--- src/rtl/cipher_out_serializer.sv ---
// Output serializer for the cipher core: buffers 128-bit result blocks in a small FIFO and
// streams each one as four 32-bit words, most significant first, on a ready/valid interface.
module cipher_out_serializer #(
    parameter int unsigned DEPTH = 4,
    parameter int unsigned AW    = 2
) (
    input  logic          clk,
    input  logic          rst,
    input  logic          vin,
    input  logic          tin,
    input  logic [127:0]  din,
    output logic          m_valid,
    input  logic          m_ready,
    output logic [31:0]   m_data,
    output logic          m_type,
    output logic          m_last,
    output logic [AW:0]   level,
    output logic          ovf,
    input  logic          clr_ovf
);

    localparam logic [AW:0] FULL = (AW + 1)'(DEPTH);

    logic [128:0]  mem_q [DEPTH];
    logic [AW-1:0] wr_ptr_q, wr_ptr_d;
    logic [AW-1:0] rd_ptr_q, rd_ptr_d;
    logic [1:0]    idx_q, idx_d;
    logic [AW:0]   level_q, level_d;
    logic          ovf_q, ovf_d;
    logic          xfer, pop, push, drop;
    logic [128:0]  head;

    always_comb begin
        head    = mem_q[rd_ptr_q];
        m_valid = (level_q != '0);
        xfer    = m_valid & m_ready;
        pop     = xfer & (idx_q == 2'd3);
        // A full FIFO still accepts a block when the head leaves in the same cycle.
        push    = vin & ((level_q != FULL) | pop);
        drop    = vin & (level_q == FULL) & ~pop;

        wr_ptr_d = push ? wr_ptr_q + AW'(1) : wr_ptr_q;
        rd_ptr_d = pop  ? rd_ptr_q + AW'(1) : rd_ptr_q;
        idx_d    = xfer ? idx_q + 2'd1 : idx_q;

        level_d = level_q;
        unique case ({push, pop})
            2'b10:   level_d = level_q + (AW + 1)'(1);
            2'b01:   level_d = level_q - (AW + 1)'(1);
            default: level_d = level_q;
        endcase

        // A drop in the same cycle as a clear leaves the flag set.
        if (drop) begin
            ovf_d = 1'b1;
        end else if (clr_ovf) begin
            ovf_d = 1'b0;
        end else begin
            ovf_d = ovf_q;
        end
    end

    always_comb begin
        m_data = '0;
        m_type = 1'b0;
        m_last = 1'b0;
        if (m_valid) begin
            m_type = head[128];
            m_last = (idx_q == 2'd3);
            unique case (idx_q)
                2'd0:    m_data = head[127:96];
                2'd1:    m_data = head[95:64];
                2'd2:    m_data = head[63:32];
                default: m_data = head[31:0];
            endcase
        end
    end

    assign level = level_q;
    assign ovf   = ovf_q;

    always_ff @(posedge clk or posedge rst) begin
        if (rst) begin
            wr_ptr_q <= '0;
            rd_ptr_q <= '0;
            idx_q    <= '0;
            level_q  <= '0;
            ovf_q    <= 1'b0;
        end else begin
            wr_ptr_q <= wr_ptr_d;
            rd_ptr_q <= rd_ptr_d;
            idx_q    <= idx_d;
            level_q  <= level_d;
            ovf_q    <= ovf_d;
        end
    end

    // Storage is not reset; entries are only read while level is non-zero.
    always_ff @(posedge clk) begin
        if (push) begin
            mem_q[wr_ptr_q] <= {tin, din};
        end
    end

endmodule

--- config.mk ---
export PLATFORM = ihp-sg13g2
export DESIGN_NAME = cipher_out_serializer
export DESIGN_NICKNAME = d
export VERILOG_FILES = /design/src/rtl/cipher_out_serializer.sv
export SDC_FILE = /design/constraint.sdc
export NUM_CORES = 1
export LEC_CHECK = 0
export BUFFER_PORTS_ARGS = -buffer_cell sg13g2_buf_2
export CORE_UTILIZATION = 48
export DETAILED_ROUTE_END_ITERATION = 8
export PLACE_DENSITY = 0.67
export SETUP_SLACK_MARGIN = 0.05
export SKIP_CTS_REPAIR_TIMING = 1
export SYNTH_ARGS = -nofsm -noshare
export SYNTH_HDL_FRONTEND = slang
export SYNTH_SLANG_ARGS = --single-unit
--- constraint.sdc ---
create_clock -name clk -period 1.6 [get_ports clk]
set_input_delay 0.4 -clock clk [delete_from_list [all_inputs] [get_ports clk]]
set_output_delay 0.4 -clock clk [all_outputs]
set_load 0.05 [all_outputs]
--- ihp-sg13g2_excerpts/config.mk ---
# Some lines of ihp-sg13g2/config.mk
# The design's config.mk overrides what is set with ?=.
export DONT_USE_CELLS += \
sg13g2_lgcp_1 \
sg13g2_sighold \
sg13g2_slgcp_1 \
sg13g2_dfrbp_2
export IO_PLACER_V ?= Metal2
export IO_PLACER_H ?= Metal3
export MIN_ROUTING_LAYER    ?= Metal2
export MAX_ROUTING_LAYER    ?= Metal5
--- ihp-sg13g2_excerpts/tech.lef ---
# Some lines of ihp-sg13g2/lef/sg13g2_tech.lef
LAYER Metal1
  TYPE ROUTING ;
  DIRECTION HORIZONTAL ;
  PITCH 0.42 ;
  WIDTH 0.16 ;
END Metal1
LAYER Metal2
  TYPE ROUTING ;
  DIRECTION VERTICAL ;
  PITCH 0.48 ;
  WIDTH 0.20 ;
END Metal2
LAYER Metal3
  TYPE ROUTING ;
  DIRECTION HORIZONTAL ;
  PITCH 0.42 ;
  WIDTH 0.20 ;
END Metal3
LAYER Metal4
  TYPE ROUTING ;
  DIRECTION VERTICAL ;
  PITCH 0.48 ;
  WIDTH 0.20 ;
END Metal4
LAYER Metal5
  TYPE ROUTING ;
  DIRECTION HORIZONTAL ;
  PITCH 0.42 ;
  WIDTH 0.20 ;
END Metal5
# Some lines of ihp-sg13g2/lef/sg13g2_stdcell.lef
SITE CoreSite
  CLASS CORE ;
  SIZE 0.48 BY 3.78 ;
END CoreSite
--- ihp-sg13g2_excerpts/setRC.tcl ---
# Some lines of ihp-sg13g2/setRC.tcl
# Resistance in kohm and capacitance in pF, per um of wire. Final timing uses extracted values instead.
set_layer_rc -layer Metal2 -resistance 2.53519E-03 -capacitance 1.69121E-04
set_layer_rc -layer Metal3 -resistance 1.54329E-03 -capacitance 1.82832E-04
set_layer_rc -layer Metal4 -resistance 6.31424E-04 -capacitance 1.66454E-04
set_layer_rc -layer Metal5 -resistance 6.84051E-04 -capacitance 8.57431E-05
set_wire_rc -signal -resistance 2.07259E-03 -capacitance 1.73072E-04
set_wire_rc -clock -resistance 2.48603E-03 -capacitance 1.44812E-04
--- ihp-sg13g2_excerpts/cells.lib ---
/* Parts of the Liberty data used for synthesis and timing (excerpt, values as in the source).
   Cells: for some kinds of gate, the type with the most total area after synthesis (run 1). It also
   covers part of the worst setup path after synthesis (run 1). Delay tables are given for some arcs
   of that path, cut to the rows and columns near its slews and loads. Of an arc's conditions, only
   those that set its delay on the path are kept. Further tables are examples, with their first few
   index points only. Everything else is left out. */
/* ihp-sg13g2/lib/sg13g2_stdcell_typ_1p20V_25C.lib */
library (sg13g2_stdcell_typ_1p20V_25C) {
  delay_model : table_lookup;
  capacitive_load_unit (1,pf);
  leakage_power_unit : "1pW";
  time_unit : "1ns";
  voltage_unit : "1V";
  nom_temperature : 25;
  nom_voltage : 1.2;
  operating_conditions (sg13g2_stdcell_typ_1p20V_25C) {
    process : 1;
    temperature : 25;
    voltage : 1.2;
  }
  power_lut_template (POWER_7x7ds1) {
    variable_1 : input_transition_time;
    variable_2 : total_output_net_capacitance;
  }
  lu_table_template (TIMING_DELAY_7x7ds1) {
    variable_1 : input_net_transition;
    variable_2 : total_output_net_capacitance;
  }
  power_lut_template (passive_POWER_7x1ds1) {
    variable_1 : input_transition_time;
  }
  cell (sg13g2_a22oi_1) {
    area : 10.8486;
    cell_leakage_power : 138.865;
    pin (Y) {
      direction : "output";
      function : "!((A1*A2)+(B1*B2))";
      timing () {
        related_pin : "B2";
        timing_sense : negative_unate;
        timing_type : combinational;
        when : "(A1 * !A2)";
        cell_rise (TIMING_DELAY_7x7ds1) {
          index_1 ("0.0186, 0.0966");
          index_2 ("0.001, 0.0234");
          values ( \
            "0.0488768, 0.181292", \
            "0.0767183, 0.216653" \
          );
        }
      }
    }
    pin (A1) {
      direction : "input";
      capacitance : 0.00310361;
    }
    pin (A2) {
      direction : "input";
      capacitance : 0.00309569;
    }
    pin (B1) {
      direction : "input";
      capacitance : 0.00303787;
    }
    pin (B2) {
      direction : "input";
      capacitance : 0.00301539;
    }
  }
  cell (sg13g2_buf_16) {
    area : 45.36;
    cell_leakage_power : 1385.39;
    pin (X) {
      direction : "output";
      function : "A";
    }
    pin (A) {
      direction : "input";
      capacitance : 0.0170499;
    }
  }
  cell (sg13g2_buf_2) {
    area : 9.072;
    pin (X) {
      direction : "output";
      function : "A";
      timing () {
        related_pin : "A";
        timing_sense : positive_unate;
        timing_type : combinational;
        cell_fall (TIMING_DELAY_7x7ds1) {
          index_1 ("0.0186, 0.0966, 0.174");
          index_2 ("0.001, 0.0468");
          values ( \
            "0.0610477, 0.122568", \
            "0.0973287, 0.160149", \
            "0.121182, 0.185907" \
          );
        }
      }
    }
    pin (A) {
      direction : "input";
      capacitance : 0.00261926;
    }
  }
  cell (sg13g2_dfrbpq_1) {
    area : 48.9888;
    cell_leakage_power : 510.516;
    pin (Q) {
      direction : "output";
      function : "IQ";
    }
    pin (CLK) {
      direction : "input";
      capacitance : 0.00276968;
      internal_power () {
        rise_power (passive_POWER_7x1ds1) {
          index_1 ("0.0186, 0.0966");
          values ( \
            "0.0110468, 0.0106605" \
          );
        }
      }
    }
    pin (D) {
      direction : "input";
      capacitance : 0.00141962;
    }
    pin (RESET_B) {
      direction : "input";
      capacitance : 0.00508666;
    }
    ff (IQ,IQN) {
      clear : "RESET_B'";
      clocked_on : "CLK";
      next_state : "D";
    }
  }
  cell (sg13g2_mux2_1) {
    area : 18.144;
    cell_leakage_power : 246.339;
    pin (X) {
      direction : "output";
      function : "(!S*A0)+(S*A1)";
      internal_power () {
        related_pin : "S";
        rise_power (POWER_7x7ds1) {
          index_1 ("0.0186, 0.0966, 0.174");
          index_2 ("0.001, 0.0234, 0.039");
          values ( \
            "0.00907677, 0.00945737, 0.00948487", \
            "0.00898543, 0.00934673, 0.00940513", \
            "0.00895423, 0.00924473, 0.00930633" \
          );
        }
      }
    }
    pin (A0) {
      direction : "input";
      capacitance : 0.00278055;
    }
    pin (A1) {
      direction : "input";
      capacitance : 0.00288461;
    }
    pin (S) {
      direction : "input";
      capacitance : 0.00505031;
    }
  }
  cell (sg13g2_nand2_1) {
    area : 7.2576;
    cell_leakage_power : 81.2456;
    pin (Y) {
      direction : "output";
      function : "!(A*B)";
      timing () {
        related_pin : "A";
        timing_sense : negative_unate;
        timing_type : combinational;
        cell_fall (TIMING_DELAY_7x7ds1) {
          index_1 ("0.0186, 0.0966");
          index_2 ("0.039, 0.0648");
          values ( \
            "0.187883, 0.29313", \
            "0.230177, 0.335584" \
          );
        }
      }
    }
    pin (A) {
      direction : "input";
      capacitance : 0.00288593;
    }
    pin (B) {
      direction : "input";
      capacitance : 0.00297812;
    }
  }
  cell (sg13g2_nor3_1) {
    area : 9.072;
    pin (Y) {
      direction : "output";
      function : "!(A+B+C)";
      timing () {
        related_pin : "A";
        timing_sense : negative_unate;
        timing_type : combinational;
        cell_rise (TIMING_DELAY_7x7ds1) {
          index_1 ("0.0186, 0.0966, 0.174");
          index_2 ("0.001, 0.0234, 0.039");
          values ( \
            "0.0767666, 0.275602, 0.412142", \
            "0.10234, 0.302984, 0.439952", \
            "0.117871, 0.324683, 0.461865" \
          );
        }
      }
    }
    pin (A) {
      direction : "input";
      capacitance : 0.00301098;
    }
    pin (B) {
      direction : "input";
      capacitance : 0.00302226;
    }
    pin (C) {
      direction : "input";
      capacitance : 0.00289876;
    }
  }
}
* Word level (Yosys, flattened, before mapping) *
Memory sizes are Yosys's and may differ from the RTL's.
Index checks and enable logic that the tools add are counted.

storage, ports and cells
  output and inout bits = 39
  register bits = 10
  memories kept = 1
  memory bits (writable) = 516

cells by class
  muxes and demuxes = 9
  reductions and logical operators = 4
  equal/unequal tests = 7
  bitwise operators = 7
  add/sub/neg operators = 5

memories
  name   depth  bits a word  read ports  clocked after Yosys merged registers in  write ports  line  RTL
  mem_q  4      129          1           0                                        1            24    logic [128:0] mem_q [DEPTH];

operator list
  operator               count
  $pmux W32 S3           1
  $mux W32               1
  $add A2 B1 Y2 const B  3
  $eq A2 B2 Y1 const B   3
  $mux W1                6
  $pmux W3 S2            1
  $and A1 B1 Y1          5
  $eq A2 B1 Y1 const B   2
  $reduce_bool A2 Y1     2
  $add A3 B1 Y3 const B  1
  $eq A3 B3 Y1 const B   1
  $ne A3 B3 Y1 const B   1
  $reduce_bool A3 Y1     1
  $sub A3 B1 Y3 const B  1
  $logic_not A2 Y1       1
  $not A1 Y1             1
  $or A1 B1 Y1           1

* Longest topological paths before layout *
Gate-level depths: netlist (run 1).

  depth after elaboration = 7
  mapped depth = 10
  gate-level depth less buffers = 5

* Least setup slack after synthesis (run 1) *
No wires, ideal clock.

  kind = register -> output
  from = reg level_q[2] (netlist: level[2])
  to = out m_data[20]
  slack = -0.232 ns
  cell stages (with the launch flop) = 10
  buffers on the path = 4
  arrival time = 1.432 ns
  cells stage by stage = dfrbpq_1 -> buf_2 -> nor3_1 -> buf_2 -> inv_2 -> and3_2 -> buf_2 -> buf_4 -> a22oi_1 -> nand2_1

on the way
  word-level cells in the longest chain between the ends = 2

RTL lines
  element                   line  RTL
  start: declaration        28    logic [AW:0] level_q, level_d;
  start signal: assignment  93    level_q <= level_d;
  $reduce_bool A3 Y1        35    m_valid = (level_q != '0);
  via m_valid               12    output logic m_valid,
  $mux W32                  67    if (m_valid) begin
  end: declaration          14    output logic [31:0] m_data,

The timed path passes the listed nets, and every way through them passes these cells.

* Worst setup path in the final report (run 1) *
  from = reg rd_ptr_q[0]
  to = out m_data[5]

on the way
  word-level cells in the longest chain between the ends = 3

RTL lines
  element                   line  RTL
  start: declaration        26    logic [AW-1:0] rd_ptr_q, rd_ptr_d;
  start signal: assignment  91    rd_ptr_q <= rd_ptr_d;
  $mem_v2 Z4 W129           --
  $pmux W32 S3              70    unique case (idx_q)
  $mux W32                  67

No other way between the ends.

* The excerpt's cells in the synthesized netlist (run 1) *
instances and area
  library cell                   count  total area (um^2)
  dfrbpq_1                       526    25768.1
  mux2_1                         520    9434.9
  buf_16                         16     725.8
  a22oi_1                        63     683.5
  nand2_1                        37     268.5
  buf_2                          19     172.4
  nor3_1                         5      45.4
  types not in the excerpt (24)  261    6620.7
  all cells                      1447   43719.2

* Slew, load and delay along the worst setup path after synthesis (run 1) *
No wires, ideal clock.

launch
  kind = register -> output
  launch clock arrival = 0.0000 ns

arc by arc
  library cell  timing arc  transitions   slew at the input (ns)  load (pF)  arc delay (ns)
  dfrbpq_1      CLK -> Q    rise -> fall  0.0000                  0.0526     0.2648
  buf_2         A -> X      fall -> fall  0.1656                  0.0232     0.1498
  nor3_1        A -> Y      fall -> rise  0.0520                  0.0027     0.1026
  buf_2         A -> X      rise -> rise  0.0776                  0.0232     0.1189
  inv_2         A -> Y      rise -> fall  0.0598                  0.0661     0.1181
  and3_2        C -> X      fall -> fall  0.1090                  0.0026     0.1300
  buf_2         A -> X      fall -> fall  0.0239                  0.0165     0.0844
  buf_4         A -> X      fall -> fall  0.0383                  0.0766     0.1245
  a22oi_1       B2 -> Y     fall -> rise  0.0716                  0.0029     0.0796
  nand2_1       A -> Y      rise -> fall  0.0680                  0.0500     0.2596

at the end point
  arrival time = 1.4322 ns
  required time = 1.2000 ns
  slack = -0.2322 ns

==> summary.md, run 1 <==
| Metric | Value |
|---|---|
| Run status | `complete, but fails checks` |
| Failing checks | `fanout limit, setup timing` |
| Worst R2R Start | `idx_q[1]` |
| Post-synthesis sequential area ratio | `58.94%` |
| Cell Pwr Density | `1148 nW/um2` |
| Pre-CTS WS | `-0.1864 ns` |
| TritonCTS Sinks | `526` |
| Synth top area cells | `dfrbpq_1 59%, mux2_1 22%, mux4_1 11%, buf_16 1.7%, buf_8 1.6%` |
| Top Ports | `173` |
| Final WS setup | `-0.4379 ns` |
| Setup TNS | `-11.45 ns` |
| Synth top area share | `58.94%` |
| Post-Syn Area | `43720 um2` |
| # DRC | `0` |
| Crit path cell chain | `buf_8 -> buf_4 -> mux4_1 -> a22oi_1 -> buf_8 -> nand2_2 -> buf_8` |
| Clock transition at the registers of the reported paths | `0.02 ns` |
| Synth Warn # | `1` |
| Clock Skew | `0.02515 ns` |
| Pleak | `2632 nW` |
| Port Buffer Count | `172` |
| CP max stage delay | `0.27 ns` |
| Max-fanout violation count | `1` |
| GR Overflow Total | `0` |
| DR WL Metal4 | `1069 um` |
| Placed Area | `50790 um2` |
| Routed WL | `84880 um` |
| CP dominant cell by count | `buf_8` |
| Syn Inst Count | `1447` |
| RR Endpoint | `mem_q[0][108]` |
| Minimum hold slack | `0.2615 ns` |
| WHS Path Cells | `3` |
| Synth area leader | `dfrbpq_1` |
| Crit. End Element | `output port` |
| Hold Path Origin | `clr_ovf` |
| Routed Antenna Nets | `0` |
| Top Family by Delay on Critical Path | `buffers and inverters` |
| Initial drt markers | `537` |
| # Max-Cap Violations | `0` |
| Fin area | `56270 um2` |
| Num rows | `79` |
| WL Metal3 | `38980 um` |
| Synth Flop Type | `dfrbpq_1` |
| RSZ-0062 raised after global routing | `true` |
| Area Growth Syn to Fin | `28.70%` |
| Worst path arrival time | `1.64 ns` |
| Period utilization | `127.4%` |
| Die width | `336.8 um` |
| Fin. Hold Viols | `0` |
| Worst Path Max Fanout | `8` |
| Reg2reg setup slack | `0.11 ns` |
| GR Util All Layers | `9.720%` |
| HPWL after DPL | `66020 um` |
| Fraction of final layout cells sized beyond drive strength 1 | `21.27%` |
| CP startpoint kind | `flip-flop` |
| Core area | `90020 um2` |
| Tapcells | `0` |
| CTS Buffer Depth | `3` |
| IR drop worst, VDD | `23.02 mV` |
| Vias per cell | `5.878` |
| Minimum clock period | `2.038 ns` |
| H-tree depth | `4` |
| Die height | `336.8 um` |
| CTS tree | `built` |
| Vias in the first global route | `15595` |
| Avg Cell Area, Syn | `30.22 um2` |
| First-pass GRT wire length | `124100 um` |
| WP data required | `1.20 ns` |
| Register bit total from synthesis | `526` |
| Setup violations, final | `34` |
| Slew margin rel. | `86.79%` |
| WL per Instance | `35.46 um` |
| Vias | `14071` |
| CP Buf/Inv Count | `4` |
| Fmax | `0.4907 GHz` |
| Synth cell types | `31` |
| Root Buffer | `buf_16` |
| CP Class | `flip-flop to output port` |
| Metal2 Routed Length | `44730 um` |
| HP Class | `primary input to flip-flop` |
| RePlAce Congestion | `0.5244` |
| Largest net degree at the start of global routing | `17` |
| Initial antenna violation count | `6` |
| Total iterations of the first detailed-routing run | `4` |
| Max-slew violations | `0` |
| Worst-case reg-to-reg path depth | `10` |
| Layout Nets | `2514` |
| Worst Hold Path EP | `ovf` |
| Initial Util | `48.57%` |
| Worst slew pin tran | `0.3311 ns` |
| Slowest-stage cell, CP | `a22oi_1` |
| Area of the die | `113400 um2` |
| Clock latency on the worst-skew pair | `0.34 ns` |
| Num CTS Buffers | `83` |
[area by class of cell]
type | count | area, um2
clock buffers | 97 | 4400
repair buffers | 451 | 6410
multi-input cells | 795 | 15870
fillers | 4053 | 33750
clock inverters | 1 | 7.258
diodes | 1 | 5.443
tie cells | 516 | 3745
inverters | 7 | 50.80
flip-flops and latches | 526 | 25780
[report_power, final]
part           internal [mW]  total (mW)  switching, mW
sequential              27.0        29.3           2.33
clock                   8.79        12.9           4.13
combinational           13.4        22.3           8.98
[logic make-up after synthesis]
group / Yosys count / synth area share (%)
muxes: 647 / 32.65
other: 1 / 0.01660
and+or+nand+nor: 70 / 1.386
DFF: 526 / 58.94
buffers and inverters: 125 / 5.026
AOI/OAI and AO/OA: 70 / 1.717
xor gates and xnor gates: 8 / 0.2656
[cells in the final DEF (no fill, tap or decap), types with 4 or more instances in the layout]
cell type and n:
nor3_1 4, tiehi 516, nand2_1 6, a22oi_1 63
inv_1 6, buf_1 84, nand3_1 4, buf_16 115
buf_2 190, mux2_1 520, nand2_2 31, buf_8 105
o21ai_1 4, dfrbpq_2 7, nand4_1 4, dfrbpq_1 519
mux4_1 127, buf_4 54, nor2_1 5, xnor2_1 7
[tightest hold or removal path, stage by stage]
cell      delay (ns)
buf_2           0.05
nand2b_1        0.07
o21ai_1         0.04
[registers in the layout, summed over array words and instances (netlist names)]
register / count
wr_ptr_q: 2
mem_q: 516
idx_q: 2
ovf: 1
rd_ptr_q: 2
level: 3
[metal layers]
metal / track usage [%] / up-vias / share of wire, %
Metal2: 22.99 / 6548 / 53
Metal5: 0 / - / 0.13
Metal4: 0.06336 / 14 / 1.3
Metal3: 16.37 / 123 / 46
Metal1: - / 7386 / -
[how the worst max path moves through the flow]
stage | start | to | slack (ns) | cells past startpoint
after floorplan | rd_ptr_q[0] | m_data[0] | 0.01 | 5
after global placement | level[2] | m_data[5] | -0.21 | 9
after detailed placement | level[2] | m_data[5] | -0.19 | 9
after CTS | level[2] | m_data[5] | -0.61 | 9
after global routing | level[0] | m_data[5] | -0.61 | 9
final | rd_ptr_q[0] | m_data[5] | -0.44 | 7
[per-stage QoR]
stage	cells	total power [mW]	utilization [%]
2_1_floorplan	1962	43.56	-
3_3_place_gp	2261	49.78	56.42
3_5_place_dp	2261	50.17	56.42
4_1_cts	2359	63.23	61.32
5_1_grt	2393	66.99	62.50
6_report	2394	64.58	62.51
[cells in the mapped netlist (all sizes together), types with 2 or more instances]
master and n:
buf 118, a21oi 2, a22oi 63, nand4 4, o21ai 4, mux4 127
nor2 5, and3 4, dfrbpq 526, xnor2 7, nand2 37, nor3 7
nor4 2, nand3 4, mux2 520, inv 7, nand2b 3
Note: power is estimated with default switching activity, not from simulation.
==> inputs of run 2 (changes only) <==
- PLACE_DENSITY: 0.67 -> not set
- PLACE_DENSITY_LB_ADDON: not set -> 0.3
==> summary.md, run 2 (same netlist as run 1, synthesis figures left out) <==
| Metric | Value |
|---|---|
| # Max-Cap Violations | `0` |
| Max FFs per register | `516` |
| Fmax | `0.5048 GHz` |
| Vias | `14085` |
| CTS Buffer Depth | `3` |
| WL per Instance | `36.24 um` |
| GR Util All Layers | `9.895%` |
| Vias in the first global route | `15652` |
| WP data required | `1.20 ns` |
| Final WS setup | `-0.3810 ns` |
| Slew margin rel. | `89.88%` |
| Worst Path Max Fanout | `7` |
| H-tree depth | `4` |
| Routed Antenna Nets | `0` |
| Worst path arrival time | `1.58 ns` |
| Initial drt markers | `638` |
| Routed WL | `86080 um` |
| Fraction of final layout cells sized beyond drive strength 1 | `21.36%` |
| Most frequent cells in the layout | `521 x dfrbpq_1, 520 x mux2_1, 516 x tiehi, 183 x buf_2, 127 x mux4_1` |
| Num CTS Buffers | `83` |
| HPWL after DPL | `66060 um` |
| Cell Pwr Density | `1151 nW/um2` |
| RSZ-0062 raised after global routing | `true` |
| CP Class | `flip-flop to output port` |
| Fin. Hold Viols | `0` |
| Top Ports | `173` |
| Minimum hold slack | `0.2676 ns` |
| Crit. End Element | `output port` |
| RePlAce Congestion | `0.5050` |
| First-pass GRT wire length | `125800 um` |
| Fin util | `62.48%` |
| Minimum clock period | `1.981 ns` |
| Max-fanout violation count | `1` |
| Area Growth Syn to Fin | `28.64%` |
| HP Class | `primary input to flip-flop` |
| Initial Util | `48.57%` |
| Non-Filler Instances | `2375` |
| Setup violations, final | `33` |
| Largest register by flop count | `mem_q` |
| Core area | `90020 um2` |
| Die width | `336.8 um` |
| TritonCTS Sinks | `526` |
| Total iterations of the first detailed-routing run | `5` |
| DP Cell Count | `2264` |
| Tapcells | `0` |
| CP startpoint kind | `flip-flop` |
| Max-slew violations | `0` |
| Failing checks | `fanout limit, setup timing` |
| IR drop worst, VDD | `14.76 mV` |
| # DRC | `0` |
| Pleak | `2640 nW` |
| Root Buffer | `buf_16` |
| Clock transition at the registers of the reported paths | `0.02 ns` |
| Clock Skew | `0.007088 ns` |
| GR Overflow Total | `0` |
| Worst slew pin tran | `0.2536 ns` |
| Run status | `complete, but fails checks` |
| Num rows | `79` |
| Port Buffer Count | `172` |
| Largest net degree at the start of global routing | `17` |
| Setup TNS | `-9.688 ns` |
| Period utilization | `123.8%` |
| Initial antenna violation count | `5` |
| Clock latency on the worst-skew pair | `0.34 ns` |
| Area of the die | `113400 um2` |
| Layout Nets | `2495` |
| Vias per cell | `5.931` |
| Most common cell after layout, fill and taps aside | `dfrbpq_1` |
| Die height | `336.8 um` |
| CTS tree | `built` |
run 2: metrics by stage:
stage          power [mW]  area, um2  setup slack [ns]
3_5_place_dp        50.25      50870           -0.1228
2_1_floorplan       43.56      47670           0.01077
6_report            64.74      56240           -0.3810
5_1_grt             67.15      56240           -0.5318
4_1_cts             63.33      55270           -0.5216
3_3_place_gp        49.84      50870           -0.1297
run 2: final cells by class:
type / count / area, um2
sequential: 526 / 25780
tie: 516 / 3745
inverter: 7 / 50.80
antenna: 1 / 5.443
fill: 4021 / 33770
clock buffer: 97 / 4400
timing repair buffer: 432 / 6361
multi-input combinational: 795 / 15900
clock inverter: 1 / 7.258
run 2: critical path: stages (launching register included):
cell,delay [ns]
dfrbpq_2,0.18
nor3_2,0.12
buf_8,0.11
inv_8,0.02
and3_2,0.15
buf_8,0.11
buf_1,0.07
a22oi_1,0.18
buf_8,0.14
nand2_2,0.06
buf_8,0.10
run 2: worst paths after layout:
path	start	end	slack, ns	cells past startpoint
worst max-delay path	level[0]	m_data[19]	-0.38	10
worst min-delay path	clr_ovf	ovf	0.27	3
worst max register to register	level[0]	mem_q[2][40]	0.14	9
worst min register to register	ovf	ovf	0.30	2
max in group asynchronous	rst	level[0]	0.97	3
min in group asynchronous	rst	ovf	0.49	2
run 2: per-layer routing:
| metal | global-route usage, % | part of all wire [%] | wire length [um] |
|---|---|---|---|
| Metal4 | 0.02982 | 1.1 | 913 |
| Metal3 | 16.08 | 44 | 38120 |
| Metal5 | 0 | 0.34 | 294 |
| Metal2 | 24.17 | 54 | 46750 |
run 2: power breakdown:
part	switching, mW	total [mW]	internal (mW)
Clock	4.11	12.9	8.79
Combinational	9.02	22.5	13.5
Sequential	2.35	29.3	27.0
==> inputs of run 3 (changes only) <==
- ABC_AREA: not set -> 1
==> summary.md, run 3 <==
| Metric | Value |
|---|---|
| Run status | `complete, but fails checks` |
| Failing checks | `fanout limit, setup timing` |
| Max FFs per register | `516` |
| Initial Util | `48.39%` |
| H-tree depth | `4` |
| HP Class | `primary input to flip-flop` |
| Vias | `22980` |
| Most frequent cells in the layout | `743 x o21ai_1, 628 x nand2_1, 519 x dfrbpq_1, 516 x tiehi, 257 x nand2b_1` |
| Post-synthesis sequential area ratio | `53.83%` |
| HPWL after DPL | `82020 um` |
| CP Class | `flip-flop to output port` |
| Hold Path Origin | `clr_ovf` |
| WL per Instance | `26.71 um` |
| WP data required | `1.20 ns` |
| Num rows | `83` |
| # Max-Cap Violations | `0` |
| Reg2reg setup slack | `0 ns` |
| Routed Antenna Nets | `0` |
| Area of the die | `123100 um2` |
| Footprint of the multi-input gates | `18240 um2` |
| CTS tree | `built` |
| RSZ-0062 raised after global routing | `true` |
| CP startpoint kind | `flip-flop` |
| Seq. cell area | `25780 um2` |
| Initial antenna violation count | `0` |
| DP Cell Count | `3948` |
| Max-slew violations | `0` |
| RR Endpoint | `mem_q[3][122]` |
| RePlAce Congestion | `0.5226` |
| Die width | `350.8 um` |
| Ant diodes | `0` |
| Most common cell in the netlist | `nand2_1` |
| Core area | `98940 um2` |
| Total iterations of the first detailed-routing run | `5` |
| Initial drt markers | `1410` |
| Fin. Hold Viols | `0` |
| Fmax | `0.4896 GHz` |
| Avg Cell Area, Syn | `15.75 um2` |
| Worst slew pin tran | `0.2620 ns` |
| Fraction of final layout cells sized beyond drive strength 1 | `20.42%` |
| Tapcells | `0` |
| Num CTS Buffers | `83` |
| Max-fanout violation count | `1` |
| Period utilization | `127.6%` |
| Final WS setup | `-0.4423 ns` |
| Worst Hold Path EP | `ovf` |
| IR drop worst, VDD | `63.71 mV` |
| Port Buffer Count | `172` |
| Worst Path Max Fanout | `8` |
| Worst-case reg-to-reg path depth | `14` |
| Largest register by flop count | `mem_q` |
| Commonest cells in the netlist | `744 x nand2_1, 743 x o21ai_1, 526 x dfrbpq_1, 257 x nand2b_1, 175 x inv_1` |
| WHS Path Cells | `3` |
| Power Total | `70.26 mW` |
| Filler instances | `4636` |
| Synth cell types | `22` |
| CP max stage delay | `0.22 ns` |
| Synth Warn # | `1` |
| Syn Inst Count | `3039` |
| Crit path cell chain | `inv_4 -> buf_16 -> buf_16 -> buf_1 -> buf_8 -> nand2b_1 -> nand3_1 -> o21ai_1 -> nand2_1 -> nand2_1 -> nor2_2 -> nor2b_2 -> buf_8` |
| CTS Buffer Depth | `3` |
| Register bit total from synthesis | `526` |
| Minimum hold slack | `0.2745 ns` |
| Synth top area share | `53.83%` |
| Crit. End Element | `output port` |
| Area Growth Syn to Fin | `37.60%` |
| Vias per cell | `5.587` |
| GR Util All Layers | `10.84%` |
| Worst path arrival time | `1.64 ns` |
| First-pass GRT wire length | `155700 um` |
| Synth Flop Type | `dfrbpq_1` |
| Post-Syn Area | `47870 um2` |
| Die height | `350.8 um` |
| Non-Filler Instances | `4113` |
| Slowest-stage cell, CP | `dfrbpq_2` |
| # DRC | `0` |
| Clock Skew | `0.02254 ns` |
| Most common cell after layout, fill and taps aside | `o21ai_1` |
| TritonCTS Sinks | `526` |
| Synth area leader | `dfrbpq_1` |
| Setup TNS | `-11.17 ns` |
| Vias in the first global route | `22453` |
| Clock transition at the registers of the reported paths | `0.02 ns` |
| Setup violations, final | `33` |
| Pleak | `2676 nW` |
| Routed WL | `109800 um` |
| Slew margin rel. | `89.55%` |
| Root Buffer | `buf_16` |
| Top Ports | `173` |
| Synth top area cells | `dfrbpq_1 54%, o21ai_1 14%, nand2_1 11%, nand2b_1 4.9%, buf_8 4.6%` |
| Worst R2R Start | `idx_q[0]` |
| Clock latency on the worst-skew pair | `0.35 ns` |
| Cell Pwr Density | `1067 nW/um2` |
| Pre-CTS WS | `-0.2938 ns` |
| Minimum clock period | `2.042 ns` |
| GR Overflow Total | `0` |
| Largest net degree at the start of global routing | `17` |
| Layout Nets | `4234` |
-- run 3: cell count changes in the layout (fill, tap and decap cells not counted), sizes merged, moves of 4 or more --
cell,before,now
a21oi,2,38
nor2,5,135
inv,8,177
a22oi,63,0
nand3,4,138
o21ai,4,743
mux2,520,0
mux4,127,0
nand2b,3,258
nor2b,1,35
buf,529,786
and3,4,0
nand2,37,755
nor3,7,0
-- run 3: through the flow --
stage / cell area [um2] / utilization (%)
after floorplan: 51680 / -
after global placement: 54850 / 55.43
after detailed placement: 54860 / 55.45
after CTS: 59270 / 59.90
after global routing: 65870 / 66.58
final: 65870 / 66.58
-- run 3: critical path, delay by kind of cell, from the launching register on --
| family | cells | cell delay (ns) |
|---|---|---|
| and+or+nand+nor | 6 | 0.48 |
| buffers and inverters | 6 | 0.51 |
| DFF | 1 | 0.22 |
| AOI/OAI and AO/OA | 1 | 0.09 |
-- run 3: logic make-up after synthesis --
group           share of synthesized area (%)
xor+xnor                               0.1516
simple gates                            21.79
compound gates                          14.80
buf+inv                                 9.422
flops                                   53.83
other cells                           0.01516
-- run 3: final cells by class --
cell class	count	area share (%)
Inverter	176	1.498
Multi-Input combinational cell	2108	27.68
Sequential cell	526	39.14
Timing Repair Buffer	689	19.30
Tie cell	516	5.685
Clock inverter	1	0.01102
Clock buffer	97	6.680
-- run 3: worst max-delay path by stage --
stage                      startpoint          to  slack [ns]  cells past startpoint
after CTS                 rd_ptr_q[1]  m_data[18]       -0.68                     12
final                     rd_ptr_q[0]  m_data[30]       -0.44                     13
after detailed placement  rd_ptr_q[1]  m_data[18]       -0.29                     12
after floorplan              level[1]  m_data[22]       -0.05                      5
after global routing      rd_ptr_q[0]   m_data[6]       -0.60                     12
after global placement    rd_ptr_q[0]  m_data[28]       -0.18                     12
-- run 3: metal layers --
metal / routed length [um] / vias to the layer above / global-route usage (%)
Metal1: - / 11898 / -
Metal5: 108 / - / 0
Metal3: 48260 / 577 / 18.21
Metal4: 3831 / 19 / 0.1129
Metal2: 57650 / 10486 / 25.67
-- run 3: report_power, final --
part           total (mW)  internal (mW)  switching, mW
Clock                13.0           8.79           4.19
Combinational        29.0           14.3           14.6
Sequential           28.3           26.2           2.16
Total                70.3           49.3           21.0
